<file path="config.mk">
export PLATFORM = asap7
export DESIGN_NAME = obi_apb_splitter_n
export DESIGN_NICKNAME = d
export VERILOG_FILES = /design/src/rtl/obi_apb_splitter_pkg.sv /design/src/rtl/obi_apb_addr_decode.sv /design/src/rtl/obi_apb_splitter_n.sv
export SDC_FILE = /design/constraint.sdc
export NUM_CORES = 1
export LEC_CHECK = 0
export BUFFER_PORTS_ARGS = -buffer_cell BUFx2_ASAP7_75t_R
export CAP_MARGIN = 20
export CORE_MARGIN = 1.5
export CORE_UTILIZATION = 30
export CORNER = BC
export CTS_CLUSTER_SIZE = 10
export DETAILED_ROUTE_END_ITERATION = 10
export MAX_ROUTING_LAYER = M5
export PLACE_DENSITY = 0.65
export SKIP_LAST_GASP = 1
export SYNTH_ARGS = -nofsm -noshare
export SYNTH_HDL_FRONTEND = slang
export SYNTH_HIERARCHICAL = 1
export SYNTH_MINIMUM_KEEP_SIZE = 0
export SYNTH_SLANG_ARGS = --single-unit
</file>
<file path="constraint.sdc">
# times in ps, capacitances in fF
create_clock -name clk -period 660 [get_ports clk]
set_clock_uncertainty 20 [all_clocks]
set_input_delay 66 -clock clk [delete_from_list [all_inputs] [get_ports clk]]
set_output_delay 66 -clock clk [all_outputs]
set_load 3 [all_outputs]
</file>
<file path="src/rtl/obi_apb_splitter_pkg.sv">
// obi_apb_splitter_pkg: shared FSM states and elaboration-time helpers for the OBI-to-APB splitter
package obi_apb_splitter_pkg;
  typedef enum logic [1:0] {IDLE, SETUP, ACCESS, RESP} state_e;
  function automatic int idx_width(input int n);
    return n > 1 ? $clog2(n) : 1;
  endfunction
  localparam int NUM_APB_DEF = 3;
  localparam int IDX_W = idx_width(NUM_APB_DEF);
  // windows must be a power of two and the base aligned to one window
  function automatic bit win_cfg_ok(input longint base, input longint win);
    return win > 0 && (win & (win - 1)) == 0 && (base % win) == 0;
  endfunction
endpackage

</file>
<file path="src/rtl/obi_apb_addr_decode.sv">
// obi_apb_addr_decode: maps an OBI byte address onto one of NUM_APB equal, contiguous windows
module obi_apb_addr_decode
  import obi_apb_splitter_pkg::*;
#(
  parameter int unsigned              OBI_AW    = 32,
  parameter int unsigned              NUM_APB   = 3,
  parameter logic [OBI_AW-1:0]        BASE_ADDR = 32'h0103_0000,
  parameter logic [OBI_AW-1:0]        WIN_SIZE  = 32'h100,
  parameter int unsigned              DEC_IW    = idx_width(NUM_APB)
) (
  input  logic [OBI_AW-1:0] i_addr,
  output logic              o_hit,
  output logic [DEC_IW-1:0] o_idx
);
  localparam int WIN_LG = $clog2(WIN_SIZE);
  // one extra bit so the window end never wraps at the top of the address space
  localparam logic [OBI_AW:0] LO = {1'b0, BASE_ADDR};
  localparam logic [OBI_AW:0] HI = LO + (OBI_AW+1)'(NUM_APB) * {1'b0, WIN_SIZE};
  logic [OBI_AW-1:0] w_off;
  assign o_hit = {1'b0, i_addr} >= LO && {1'b0, i_addr} < HI;
  assign w_off = i_addr - BASE_ADDR;
  assign o_idx = DEC_IW'(w_off >> WIN_LG);
endmodule

</file>
<file path="src/rtl/obi_apb_splitter_n.sv">
// obi_apb_splitter_n: one OBI target fanned out to NUM_APB APB4 completers through a shared FSM
module obi_apb_splitter_n
  import obi_apb_splitter_pkg::*;
#(
  parameter int unsigned       OBI_AW      = 32,
  parameter int unsigned       OBI_DW      = 32,
  parameter int unsigned       OBI_IDW     = 1,
  parameter int unsigned       NUM_APB     = 3,
  parameter logic [OBI_AW-1:0] BASE_ADDR   = 32'h0103_0000,
  parameter logic [OBI_AW-1:0] WIN_SIZE    = 32'h100,
  parameter int unsigned       APB_AW      = 12,
  parameter int unsigned       TIMEOUT_CYC = 256
) (
  input  logic                         clk,
  input  logic                         reset_n,
  input  logic                         req,
  input  logic                         reqpar,
  output logic                         gnt,
  output logic                         gntpar,
  input  logic [OBI_AW-1:0]            addr,
  input  logic                         we,
  input  logic [OBI_DW/8-1:0]          be,
  input  logic [OBI_DW-1:0]            wdata,
  input  logic [OBI_IDW-1:0]           aid,
  output logic                         rvalid,
  output logic                         rvalidpar,
  input  logic                         rready,
  input  logic                         rreadypar,
  output logic [OBI_DW-1:0]            rdata,
  output logic                         err,
  output logic [OBI_IDW-1:0]           rid,
  output logic [NUM_APB*APB_AW-1:0]    PADDR,
  output logic [NUM_APB-1:0]           PSEL,
  output logic [NUM_APB-1:0]           PENABLE,
  output logic [NUM_APB-1:0]           PWRITE,
  output logic [NUM_APB*OBI_DW-1:0]    PWDATA,
  output logic [NUM_APB*OBI_DW/8-1:0]  PSTRB,
  input  logic [NUM_APB*OBI_DW-1:0]    PRDATA,
  input  logic [NUM_APB-1:0]           PREADY,
  input  logic [NUM_APB-1:0]           PSLVERR
);
  localparam int PORT_IW = idx_width(NUM_APB);
  localparam int WAIT_W  = TIMEOUT_CYC > 0 ? $clog2(TIMEOUT_CYC + 1) : 1;
  localparam int BW      = OBI_DW / 8;
  if (!win_cfg_ok(longint'(BASE_ADDR), longint'(WIN_SIZE))) begin : g_bad_cfg
    $error("obi_apb_splitter_n: WIN_SIZE must be a power of two and BASE_ADDR aligned to it");
  end
  state_e               r_state;
  logic [APB_AW-1:0]    r_addr;
  logic                 r_we;
  logic [BW-1:0]        r_be;
  logic [OBI_DW-1:0]    r_wdata;
  logic [OBI_IDW-1:0]   r_aid;
  logic [PORT_IW-1:0]   r_idx;
  logic [OBI_DW-1:0]    r_rdata;
  logic                 r_err;
  logic [WAIT_W-1:0]    r_wait;
  logic                 w_hit;
  logic [PORT_IW-1:0]   w_idx;
  logic                 w_act;
  logic                 w_pready;
  logic                 w_pslverr;
  logic [OBI_DW-1:0]    w_prdata;
  logic                 w_unused_par;
  obi_apb_addr_decode #(
    .OBI_AW(OBI_AW), .NUM_APB(NUM_APB), .BASE_ADDR(BASE_ADDR), .WIN_SIZE(WIN_SIZE), .DEC_IW(PORT_IW)
  ) u_dec (
    .i_addr(addr), .o_hit(w_hit), .o_idx(w_idx)
  );
  assign w_unused_par = ^{reqpar, rreadypar};
  assign gnt       = req && r_state == IDLE;
  assign gntpar    = ~gnt;
  assign rvalid    = r_state == RESP;
  assign rvalidpar = ~rvalid;
  assign rdata     = r_rdata;
  assign err       = r_err;
  assign rid       = r_aid;
  assign w_act     = r_state == SETUP || r_state == ACCESS;
  assign w_pready  = PREADY[r_idx];
  assign w_pslverr = PSLVERR[r_idx];
  assign w_prdata  = PRDATA[int'(r_idx)*OBI_DW +: OBI_DW];
  for (genvar i = 0; i < NUM_APB; i++) begin : g_port
    logic w_sel;
    assign w_sel      = w_act && r_idx == PORT_IW'(i);
    assign PSEL[i]    = w_sel;
    assign PENABLE[i] = w_sel && r_state == ACCESS;
    assign PWRITE[i]  = w_sel && r_we;
    assign PADDR[i*APB_AW +: APB_AW] = w_sel ? r_addr : '0;
    assign PWDATA[i*OBI_DW +: OBI_DW] = w_sel ? r_wdata : '0;
    assign PSTRB[i*BW +: BW] = w_sel && r_we ? r_be : '0;
  end
  always_ff @(posedge clk or negedge reset_n) begin
    if (!reset_n) begin
      r_state <= IDLE;
      r_addr  <= '0;
      r_we    <= 1'b0;
      r_be    <= '0;
      r_wdata <= '0;
      r_aid   <= '0;
      r_idx   <= '0;
      r_rdata <= '0;
      r_err   <= 1'b0;
      r_wait  <= '0;
    end else begin
      case (r_state)
        IDLE: if (req) begin
          r_addr  <= addr[APB_AW-1:0];
          r_we    <= we;
          r_be    <= be;
          r_wdata <= wdata;
          r_aid   <= aid;
          r_idx   <= w_idx;
          r_wait  <= '0;
          r_err   <= !w_hit;
          r_rdata <= '0;
          r_state <= w_hit ? SETUP : RESP;
        end
        SETUP: r_state <= ACCESS;
        ACCESS: if (w_pready) begin
          r_rdata <= r_we ? '0 : w_prdata;
          r_err   <= w_pslverr;
          r_state <= RESP;
        end else if (TIMEOUT_CYC != 0 && r_wait == WAIT_W'(TIMEOUT_CYC - 1)) begin
          r_rdata <= '0;
          r_err   <= 1'b1;
          r_state <= RESP;
        end else begin
          r_wait <= r_wait + 1'b1;
        end
        RESP: if (rready) r_state <= IDLE;
        default: r_state <= IDLE;
      endcase
    end
  end
endmodule
</file>
==> results.yml, run 1 <==
timing:
  layout_min_cycle_time_ps: 582
  final.setup.tns_ps: 0
  hold_viol_final: 0
  max_freq_mhz: 1720
  finalHoldWorstSlack_ps: 4.93
  drv_slew: 0
  rsz0062_at_grt: "no"
  tightest_slew_ps: 249
  final.period_utilization_pct: 88.2
  slew-limit-headroom_pct: 22.2
  finalSetupViolCount: 0
global_route:
  grt_overflow_total: 0
  grt_max_degree: 72
  grt_pass1_vias: 7253
  grt_pass1_wl_um: 4130
  grt_use_total_pct: 10.5
layout:
  nets: 1260
  area_growth_pct: 37.7
  drive_gt1_share_pct: 43.7
  instances_no_fill: 1211
  utilization_pct: 42.1
  n_antenna_cell: 0
worst_setup_path:
  crit_family: "simple AND/OR/NAND/NOR gates"
  crit_top_cell: "BUFx3"
  critPathCaptureType: "output port"
  startpoint: "r_idx[1]$_DFFE_PN0P_"
  path_max_fanout: 39
  worstSetupPathType: "reg -> out"
  critPathBufInv: 5
  startpoint_type: "flop"
  slowest_delay_ps: 96
  r2r_start: "r_idx[1]$_DFFE_PN0P_"
  cp_slowest_cell: "NAND2x2"
  crit_chain: "BUFx3 -> INVx1 -> BUFx3 -> NOR2x1 -> NAND2x2 -> BUFx3 -> NOR2x1 -> BUFx2"
  crit_arrival_ps: 496
  cp_data_required_time_ps: 574
route:
  drtPass1Iterations: 4
  vias_per_cell: 6.34
  via_count: 7677
  dr.first_iter.drc_count: 166
  ant_nets: 0
  remaining_drc_errors: 0
  wl_per_cell_um: 2.26
  totalWireLength_um: 2730
synthesis:
  synth_area_leaders: "DFFASRHQNx1 42%, NOR2x1 20%, AO21x1 8.9%, AO22x1 5.6%, AO22x2 4.7%"
  ys_ff_latch: 96
  ys_async_sr_fraction_pct: 100
  syn_avg_cell_area_sq_um: 0.132
  synth_area_sq_um: 87.2
  synth_top_area_cell: "DFFASRHQNx1"
  yosysSeqAreaShare_pct: 41.7
  ys_top_cells_by_count: "200 x NOR2x1, 96 x DFFASRHQNx1, 89 x AO21x1, 55 x INVx1, 52 x BUFx2"
  synth.most_common_cell: "NOR2x1"
  synth_cell_types: 26
  netlist.area_leader.share_pct: 41.7
  synthCells: 658
  synth_ff_type: "DFFASRHQNx1"
  yosysWarnings: 33
power:
  powerDensity_nw_per_um2: 11900
  ir_worst_vdd_uv: 3590
  power.leakage_nw: 56.6
clock_network:
  clock_latency_ps: 50
  postCtsSetupRepairBufs: 0
  cts_resized: 0
  tritoncts: "done"
  clkSinkCount: 96
  cts_buffer_depth: 2
  path_clk_slew_ps: 25
  numCtsBuffers: 9
  htree_num_levels: 3
  cts_root_buffer: "BUFx4"
min_path:
  worstHoldStart: "wdata[10]"
  hp-class: "in -> reg"
die:
  start_util_pct: 30.6
  core_sq_um: 285
  fp-row-count: 62
  die_y_um: 20.0
  fp.dieW_um: 20.0
  dieArea_sq_um: 402
  num_io_pins: 369
placed_design:
  io_buffers: 366
  dp_hpwl_um: 2140
  place_congestion: 0.618
  dp.cells: 1194
job:
  cap_violations: 0
status:
  status: "completed"
## metrics by stage
stage	worst slack, ps	cell area (sq um)	power, mW
CTS	109	120	1.45
floorplan	381	91.3	1.09
detailed placement	169	118	1.31
global route	55.6	120	1.50
global placement	174	118	1.31
finish	77.9	120	1.43
## metal layers
layer  wire [um]  part of all wire [%]  GRT usage, %
M2          1010                    37          17.2
M3          1190                    43          14.8
M4           281                    10          3.36
M5           260                   9.5          4.34
M6             0                     0             -
M7             0                     0             -
## sequential cells by signal (all words and copies together), names as in the netlist
register / flops
err: 1
r_addr: 12
r_be: 4
r_idx: 2
r_state: 2
r_wait: 9
r_wdata: 32
r_we: 1
rdata: 32
rid: 1
## layout make-up
cell class | instances | area (sq um)
sequential | 96 | 36.4
tie | 96 | 4.20
multi-input combinational | 451 | 44.2
clock buffer | 11 | 1.22
inverter | 55 | 2.41
fill | 1509 | 165
tap | 124 | 3.62
timing repair buffer | 373 | 27.3
clock inverter | 5 | 0.656
## path summary, 6_finish.rpt
path | slack, ps | depth (start not counted) | endpoint
max reg2reg | 213 | 7 | rdata[6]$_DFFE_PN0P_
min | 5 | 2 | r_wdata[10]$_DFFE_PN0P_
max | 78 | 8 | PWDATA[45]
min in group asynchronous | 10 | 1 | rdata[28]$_DFFE_PN0P_
min reg2reg | 23 | 1 | r_wait[6]$_DFFE_PN0P_
max in group asynchronous | 502 | 2 | r_wdata[26]$_DFFE_PN0P_
## logic make-up after synthesis
kind of cell              Yosys count  share of synthesized area (%)
AOI/OAI and AO/OA                 178                           22.8
xor gates and xnor gates            1                          0.184
DFF                                96                           41.7
buffers and inverters             110                           7.61
other                               1                         0.0502
and+or+nand+nor                   272                           27.6
## layout by cell type (no fill, tap or decap), types with 2 or more instances in the layout
cell	netlist	final
BUFx4	0	9
OA21x2	3	3
OR4x1	8	8
AND3x1	5	4
INVx3	0	2
BUFx2	52	368
AOI21x1	5	5
AO22x2	28	28
OR3x1	3	3
OR5x1	2	2
AND2x2	39	39
OR2x2	6	6
DFFASRHQNx1	96	96
OAI21x1	2	2
BUFx3	0	5
AO22x1	37	37
NOR2x1	200	200
TIEHIx1	1	96
OA211x2	6	6
INVx1	55	55
NAND2x1	8	7
OAI22x1	3	3
AOI221x1	3	3
AO21x1	89	89
## report_power, final
group / switching [mW] / leakage, nW / internal, mW
registers: 0.119 / 10.6 / 0.310
logic: 0.485 / 44.7 / 0.387
clock network: 0.0806 / 1.30 / 0.0503
total: 0.685 / 56.6 / 0.748
## repair_timing
| item | 4_1_cts | 5_1_grt |
|---|---|---|
| endpoints found under the setup margin | 0 | 0 |
| hold buffers | 1 | 0 |
| endpoints found under the hold margin | 2 | 0 |
No activity file was read; power rests on OpenSTA's default activity.
==> run 2: changes to the inputs <==
--- a/config.mk
+++ b/config.mk
@@ -8,12 +8,12 @@
 export BUFFER_PORTS_ARGS = -buffer_cell BUFx2_ASAP7_75t_R
 export CAP_MARGIN = 20
 export CORE_MARGIN = 1.5
-export CORE_UTILIZATION = 30
+export CORE_UTILIZATION = 47
 export CORNER = BC
 export CTS_CLUSTER_SIZE = 10
 export DETAILED_ROUTE_END_ITERATION = 10
 export MAX_ROUTING_LAYER = M5
-export PLACE_DENSITY = 0.65
+export PLACE_DENSITY = 0.89
 export SKIP_LAST_GASP = 1
 export SYNTH_ARGS = -nofsm -noshare
 export SYNTH_HDL_FRONTEND = slang
==> constraint.sdc (replaced) <==
# times in ps, capacitances in fF
create_clock -name clk -period 570 [get_ports clk]
set_clock_uncertainty 20 [all_clocks]
set_input_delay 57 -clock clk [delete_from_list [all_inputs] [get_ports clk]]
set_output_delay 57 -clock clk [all_outputs]
set_load 3 [all_outputs]
==> run 2 against run 1 <==
Net effect: cell count increased by 1.9%; sequential cell count unchanged; sequential power increased by 17%; worst hold slack got worse by 1.5 ps; wire length decreased by 0.66%; worst setup slack improved by 23 ps; die area decreased by 31%; combinational power increased by 17%; first-iteration DRC count increased by 29%; utilization increased by 26 points; largest cell class unchanged; cell area increased by 2.2%; power increased by 16%.
==> results.yml, run 2 (same netlist as run 1, synthesis figures left out) <==
die:
  dieArea_sq_um: 276
  fp-row-count: 49
  core_sq_um: 179
  start_util_pct: 48.6
  die_y_um: 16.6
  num_io_pins: 369
  fp.dieW_um: 16.6
layout:
  fillers: 915
  final_common_cell: "BUFx2"
  mostFrequentLayoutCells: "418 x BUFx2, 200 x NOR2x1, 96 x DFFASRHQNx1, 96 x TIEHIx1, 89 x AO21x1"
  nets: 1309
  drive_gt1_share_pct: 46.1
  n_antenna_cell: 0
  instances_no_fill: 1234
  area_growth_pct: 40.6
  seqCellArea_sq_um: 36.4
  multi_input_area_sq_um: 44.2
  design_area_sq_um: 123
power:
  power.leakage_nw: 58.7
  powerDensity_nw_per_um2: 13600
  ir_worst_vdd_uv: 4630
global_route:
  grt_use_total_pct: 15.0
  grt_max_degree: 58
  grt_pass1_vias: 7733
  grt_overflow_total: 0
  grt_pass1_wl_um: 4140
worst_setup_path:
  r2r_start: "r_idx[1]$_DFFE_PN0P_"
  critPathCaptureType: "output port"
  cp_data_required_time_ps: 493
  crit_family: "simple AND/OR/NAND/NOR gates"
  crit_chain: "BUFx3 -> INVx1 -> NOR2x1 -> NAND2x2 -> BUFx6f -> NOR2x1 -> BUFx2"
  critPathBufInv: 4
  path_max_fanout: 38
  cp_slowest_cell: "NAND2x2"
  slowest_delay_ps: 91
  worstSetupPathType: "reg -> out"
  crit_top_cell: "NOR2x1"
  startpoint_type: "flop"
  startpoint: "r_idx[1]$_DFFE_PN0P_"
  crit_arrival_ps: 392
route:
  via_count: 8178
  totalWireLength_um: 2720
  highest_layer: "M5"
  drtPass1Iterations: 4
  wl_m2_um: 909
  ant_nets: 0
  dr.first_iter.drc_count: 214
  route.m4.wl_um: 331
  wl_per_cell_um: 2.20
  vias_per_cell: 6.63
  remaining_drc_errors: 0
  wl_m3_um: 1240
clock_network:
  cts_buffer_depth: 2
  path_clk_slew_ps: 22
  tritoncts: "done"
  clock_latency_ps: 49
  numCtsBuffers: 9
  htree_num_levels: 3
  cts_root_buffer: "BUFx4"
  clkSinkCount: 96
  postCtsSetupRepairBufs: 0
placed_design:
  dp_slack_ps: 166
  io_buffers: 366
  dp_hpwl_um: 2120
  dpl_cell_area_sq_um: 117
  place_congestion: 0.635
  dp.cells: 1168
min_path:
  worstHoldStart: "rready"
  hp-class: "in -> reg"
timing:
  tightest_slew_ps: 249
  finalHoldWorstSlack_ps: 3.44
  max_freq_mhz: 2130
  rsz0062_at_grt: "no"
  setup_ws_ps: 101
  final.setup.tns_ps: 0
  finalSetupViolCount: 0
  drv_slew: 0
  final.period_utilization_pct: 82.3
  layout_min_cycle_time_ps: 469
  slew-limit-headroom_pct: 22.3
  hold_viol_final: 0
status:
  status: "completed"
job:
  cap_violations: 0
## run 2: path summary, 6_finish.rpt
check / slack, ps / endpoint / cells after the start
max: 101 / PWDATA[57] / 7
min: 3 / r_state[0]$_DFFE_PN0P_ / 3
max reg2reg: 204 / rdata[9]$_DFFE_PN0P_ / 6
min reg2reg: 23 / r_wait[5]$_DFFE_PN0P_ / 1
max in group asynchronous: 379 / r_wdata[31]$_DFFE_PN0P_ / 2
min in group asynchronous: 4 / r_addr[3]$_DFFE_PN0P_ / 1
## run 2: routing by layer
layer	vias to the layer above	track usage [%]
M1	3009	-
M2	4194	24.2
M3	740	22.1
M4	235	4.89
M5	0	5.81
M6	0	-
M7	-	-
## run 2: cell type report
cell class | instances | share of cell area, %
flip-flops and latches | 96 | 29.7
multi-input cells | 451 | 36.0
well taps | 98 | 2.33
clock inverters | 4 | 0.285
tie cells | 96 | 3.43
clock buffers | 12 | 1.01
repair buffers | 422 | 25.3
inverters | 55 | 1.96
## run 2: report_power, final
part | total, mW | switching, mW | internal, mW
clock | 0.143 | 0.0880 | 0.0548
combinational | 1.02 | 0.568 | 0.456
sequential | 0.502 | 0.143 | 0.359
total | 1.67 | 0.799 | 0.870
## run 2: timing repair
action,CTS,global route
hold buffers,49,1
hold endpoints to repair,50,1
resized for setup,0,0
## run 2: worst reg2reg max path: stages (launching register included)
cell and delay [ps]:
DFFASRHQNx1 41, BUFx3 28, INVx1 18, NOR2x1 67
AOI221x1 65, AO221x2 68, AO22x2 54
## run 2: through the flow
step           power [mW]  utilization, %
2_1_floorplan        1.27               -
3_3_place_gp         1.50            65.4
3_5_place_dp         1.51            65.4
4_1_cts              1.66            68.3
5_1_grt              1.73            68.4
6_report             1.67            68.4
==> run 3: changes to the inputs <==
==> constraint.sdc (replaced) <==
# times in ps, capacitances in fF
create_clock -name clk -period 440 [get_ports clk]
set_clock_uncertainty 20 [all_clocks]
set_input_delay 44 -clock clk [delete_from_list [all_inputs] [get_ports clk]]
set_output_delay 44 -clock clk [all_outputs]
set_load 3 [all_outputs]
==> run 3 against run 2 <==
Net effect: register-to-register slack worse by 76 ps; first-iteration DRC count fell by 24%; power rose by 31%.
==> results.yml, run 3 (same netlist as run 1, synthesis figures left out) <==
clock_network:
  htree_num_levels: 3
  numCtsBuffers: 9
  clock_latency_ps: 50
  cts_root_buffer: "BUFx4"
  clkSinkCount: 96
  cts_buffer_depth: 2
  tritoncts: "done"
  postCtsSetupRepairBufs: 0
  path_clk_slew_ps: 22
timing:
  final.period_utilization_pct: 86.2
  rsz0062_at_grt: "no"
  max_freq_mhz: 2640
  slew-limit-headroom_pct: 37.7
  setup_ws_ps: 60.5
  tightest_slew_ps: 199
  layout_min_cycle_time_ps: 379
  drv_slew: 0
  finalSetupViolCount: 0
  final.setup.tns_ps: 0
  hold_viol_final: 0
worst_setup_path:
  startpoint_type: "flop"
  r2r_slack_ps: 128
  startpoint: "r_idx[0]$_DFFE_PN0P_"
  critPathCaptureType: "output port"
  worstSetupPathType: "reg -> out"
  cp_data_required_time_ps: 376
  crit_arrival_ps: 315
  r2r_start: "r_idx[0]$_DFFE_PN0P_"
  path_max_fanout: 40
min_path:
  hp-class: "in -> reg"
  worstHoldStart: "req"
layout:
  nets: 1398
  design_area_sq_um: 129
  area_growth_pct: 48.4
  drive_gt1_share_pct: 50.0
  utilization_pct: 72.2
  mostFrequentLayoutCells: "501 x BUFx2, 200 x NOR2x1, 96 x DFFASRHQNx1, 96 x TIEHIx1, 89 x AO21x1"
  instances_no_fill: 1323
  final_common_cell: "BUFx2"
  n_antenna_cell: 0
  fillers: 847
placed_design:
  dpl_cell_area_sq_um: 118
  place_congestion: 0.646
  dp.cells: 1174
  io_buffers: 366
  dp_slack_ps: 101
  dp_hpwl_um: 2100
route:
  remaining_drc_errors: 0
  dr.first_iter.drc_count: 162
  vias_per_cell: 6.52
  wl_per_cell_um: 2.14
  ant_nets: 0
  totalWireLength_um: 2830
  via_count: 8627
  drtPass1Iterations: 4
die:
  fp.dieW_um: 16.6
  dieArea_sq_um: 276
  start_util_pct: 48.6
  die_y_um: 16.6
  num_io_pins: 369
  fp-row-count: 49
  core_sq_um: 179
global_route:
  grt_pass1_vias: 8198
  grt_use_total_pct: 15.7
  grt_overflow_total: 0
  grt_max_degree: 61
  grt_pass1_wl_um: 4340
power:
  ir_worst_vdd_uv: 5760
  power.leakage_nw: 63.2
  powerDensity_nw_per_um2: 16900
status:
  status: "completed"
job:
  cap_violations: 0
==> run 3: changes by cell type in the layout (fill, tap and decap cells not counted), sizes merged <==
| cell | before | now |
|---|---|---|
| INV | 59 | 58 |
| BUF | 434 | 524 |
==> run 3: stage by stage <==
stage	hold WS (ps)	power, mW
finish	2.54	2.18
detailed placement	22.7	1.95
CTS	0.378	2.17
floorplan	7.10	1.64
global placement	22.3	1.94
global route	0.338	2.25
==> run 3: layout make-up <==
cell class	count	area (sq um)	share of cell area, %
multi-input cells	451	44.2	34.1
clock buffers	13	1.47	1.14
inverters	55	2.41	1.86
repair buffers	511	37.6	29.1
tie cells	96	4.20	3.25
flip-flops and latches	96	36.4	28.1
well taps	98	2.86	2.21
clock inverters	3	0.292	0.225
==> run 3: report_power, final <==
part / switching (mW) / total [mW] / leakage [nW] / internal, mW
Clock: 0.114 / 0.200 / 1.38 / 0.0855
Combinational: 0.745 / 1.33 / 51.2 / 0.586
Sequential: 0.186 / 0.651 / 10.6 / 0.465
Total: 1.05 / 2.18 / 63.2 / 1.14
==> run 3: metal layers <==
| layer | wire length, um | global-route usage, % | up-vias |
|---|---|---|---|
| M7 | 0 | - | - |
| M6 | 0 | - | 0 |
| M5 | 255 | 6.17 | 0 |
| M4 | 347 | 4.83 | 240 |
| M3 | 1300 | 23.6 | 787 |
| M2 | 925 | 24.9 | 4413 |
| M1 | - | - | 3187 |
==> run 3: final timing paths <==
| check | to | cells after the start |
|---|---|---|
| setup reg to reg | rdata[6]$_DFFE_PN0P_ | 6 |
| min in group asynchronous | r_addr[3]$_DFFE_PN0P_ | 2 |
| hold / removal | r_state[1]$_DFFE_PN0P_ | 4 |
| max in group asynchronous | r_wdata[3]$_DFFE_PN0P_ | 3 |
| hold reg to reg | r_wait[5]$_DFFE_PN0P_ | 1 |
| setup / recovery | PADDR[22] | 7 |
==> run 3: timing repair <==
action | 4_1_cts | 5_1_grt
hold buffers | 132 | 1
resized for setup | 0 | 0
hold endpoints to repair | 85 | 2
==> run 3: worst max-delay path, stage by stage, from the launching register on <==
cell	delay, ps
DFFASRHQNx1	41
BUFx3	28
NOR2x1	17
BUFx3	27
NAND2x2	65
BUFx3	40
NOR2x1	11
BUFx2	20
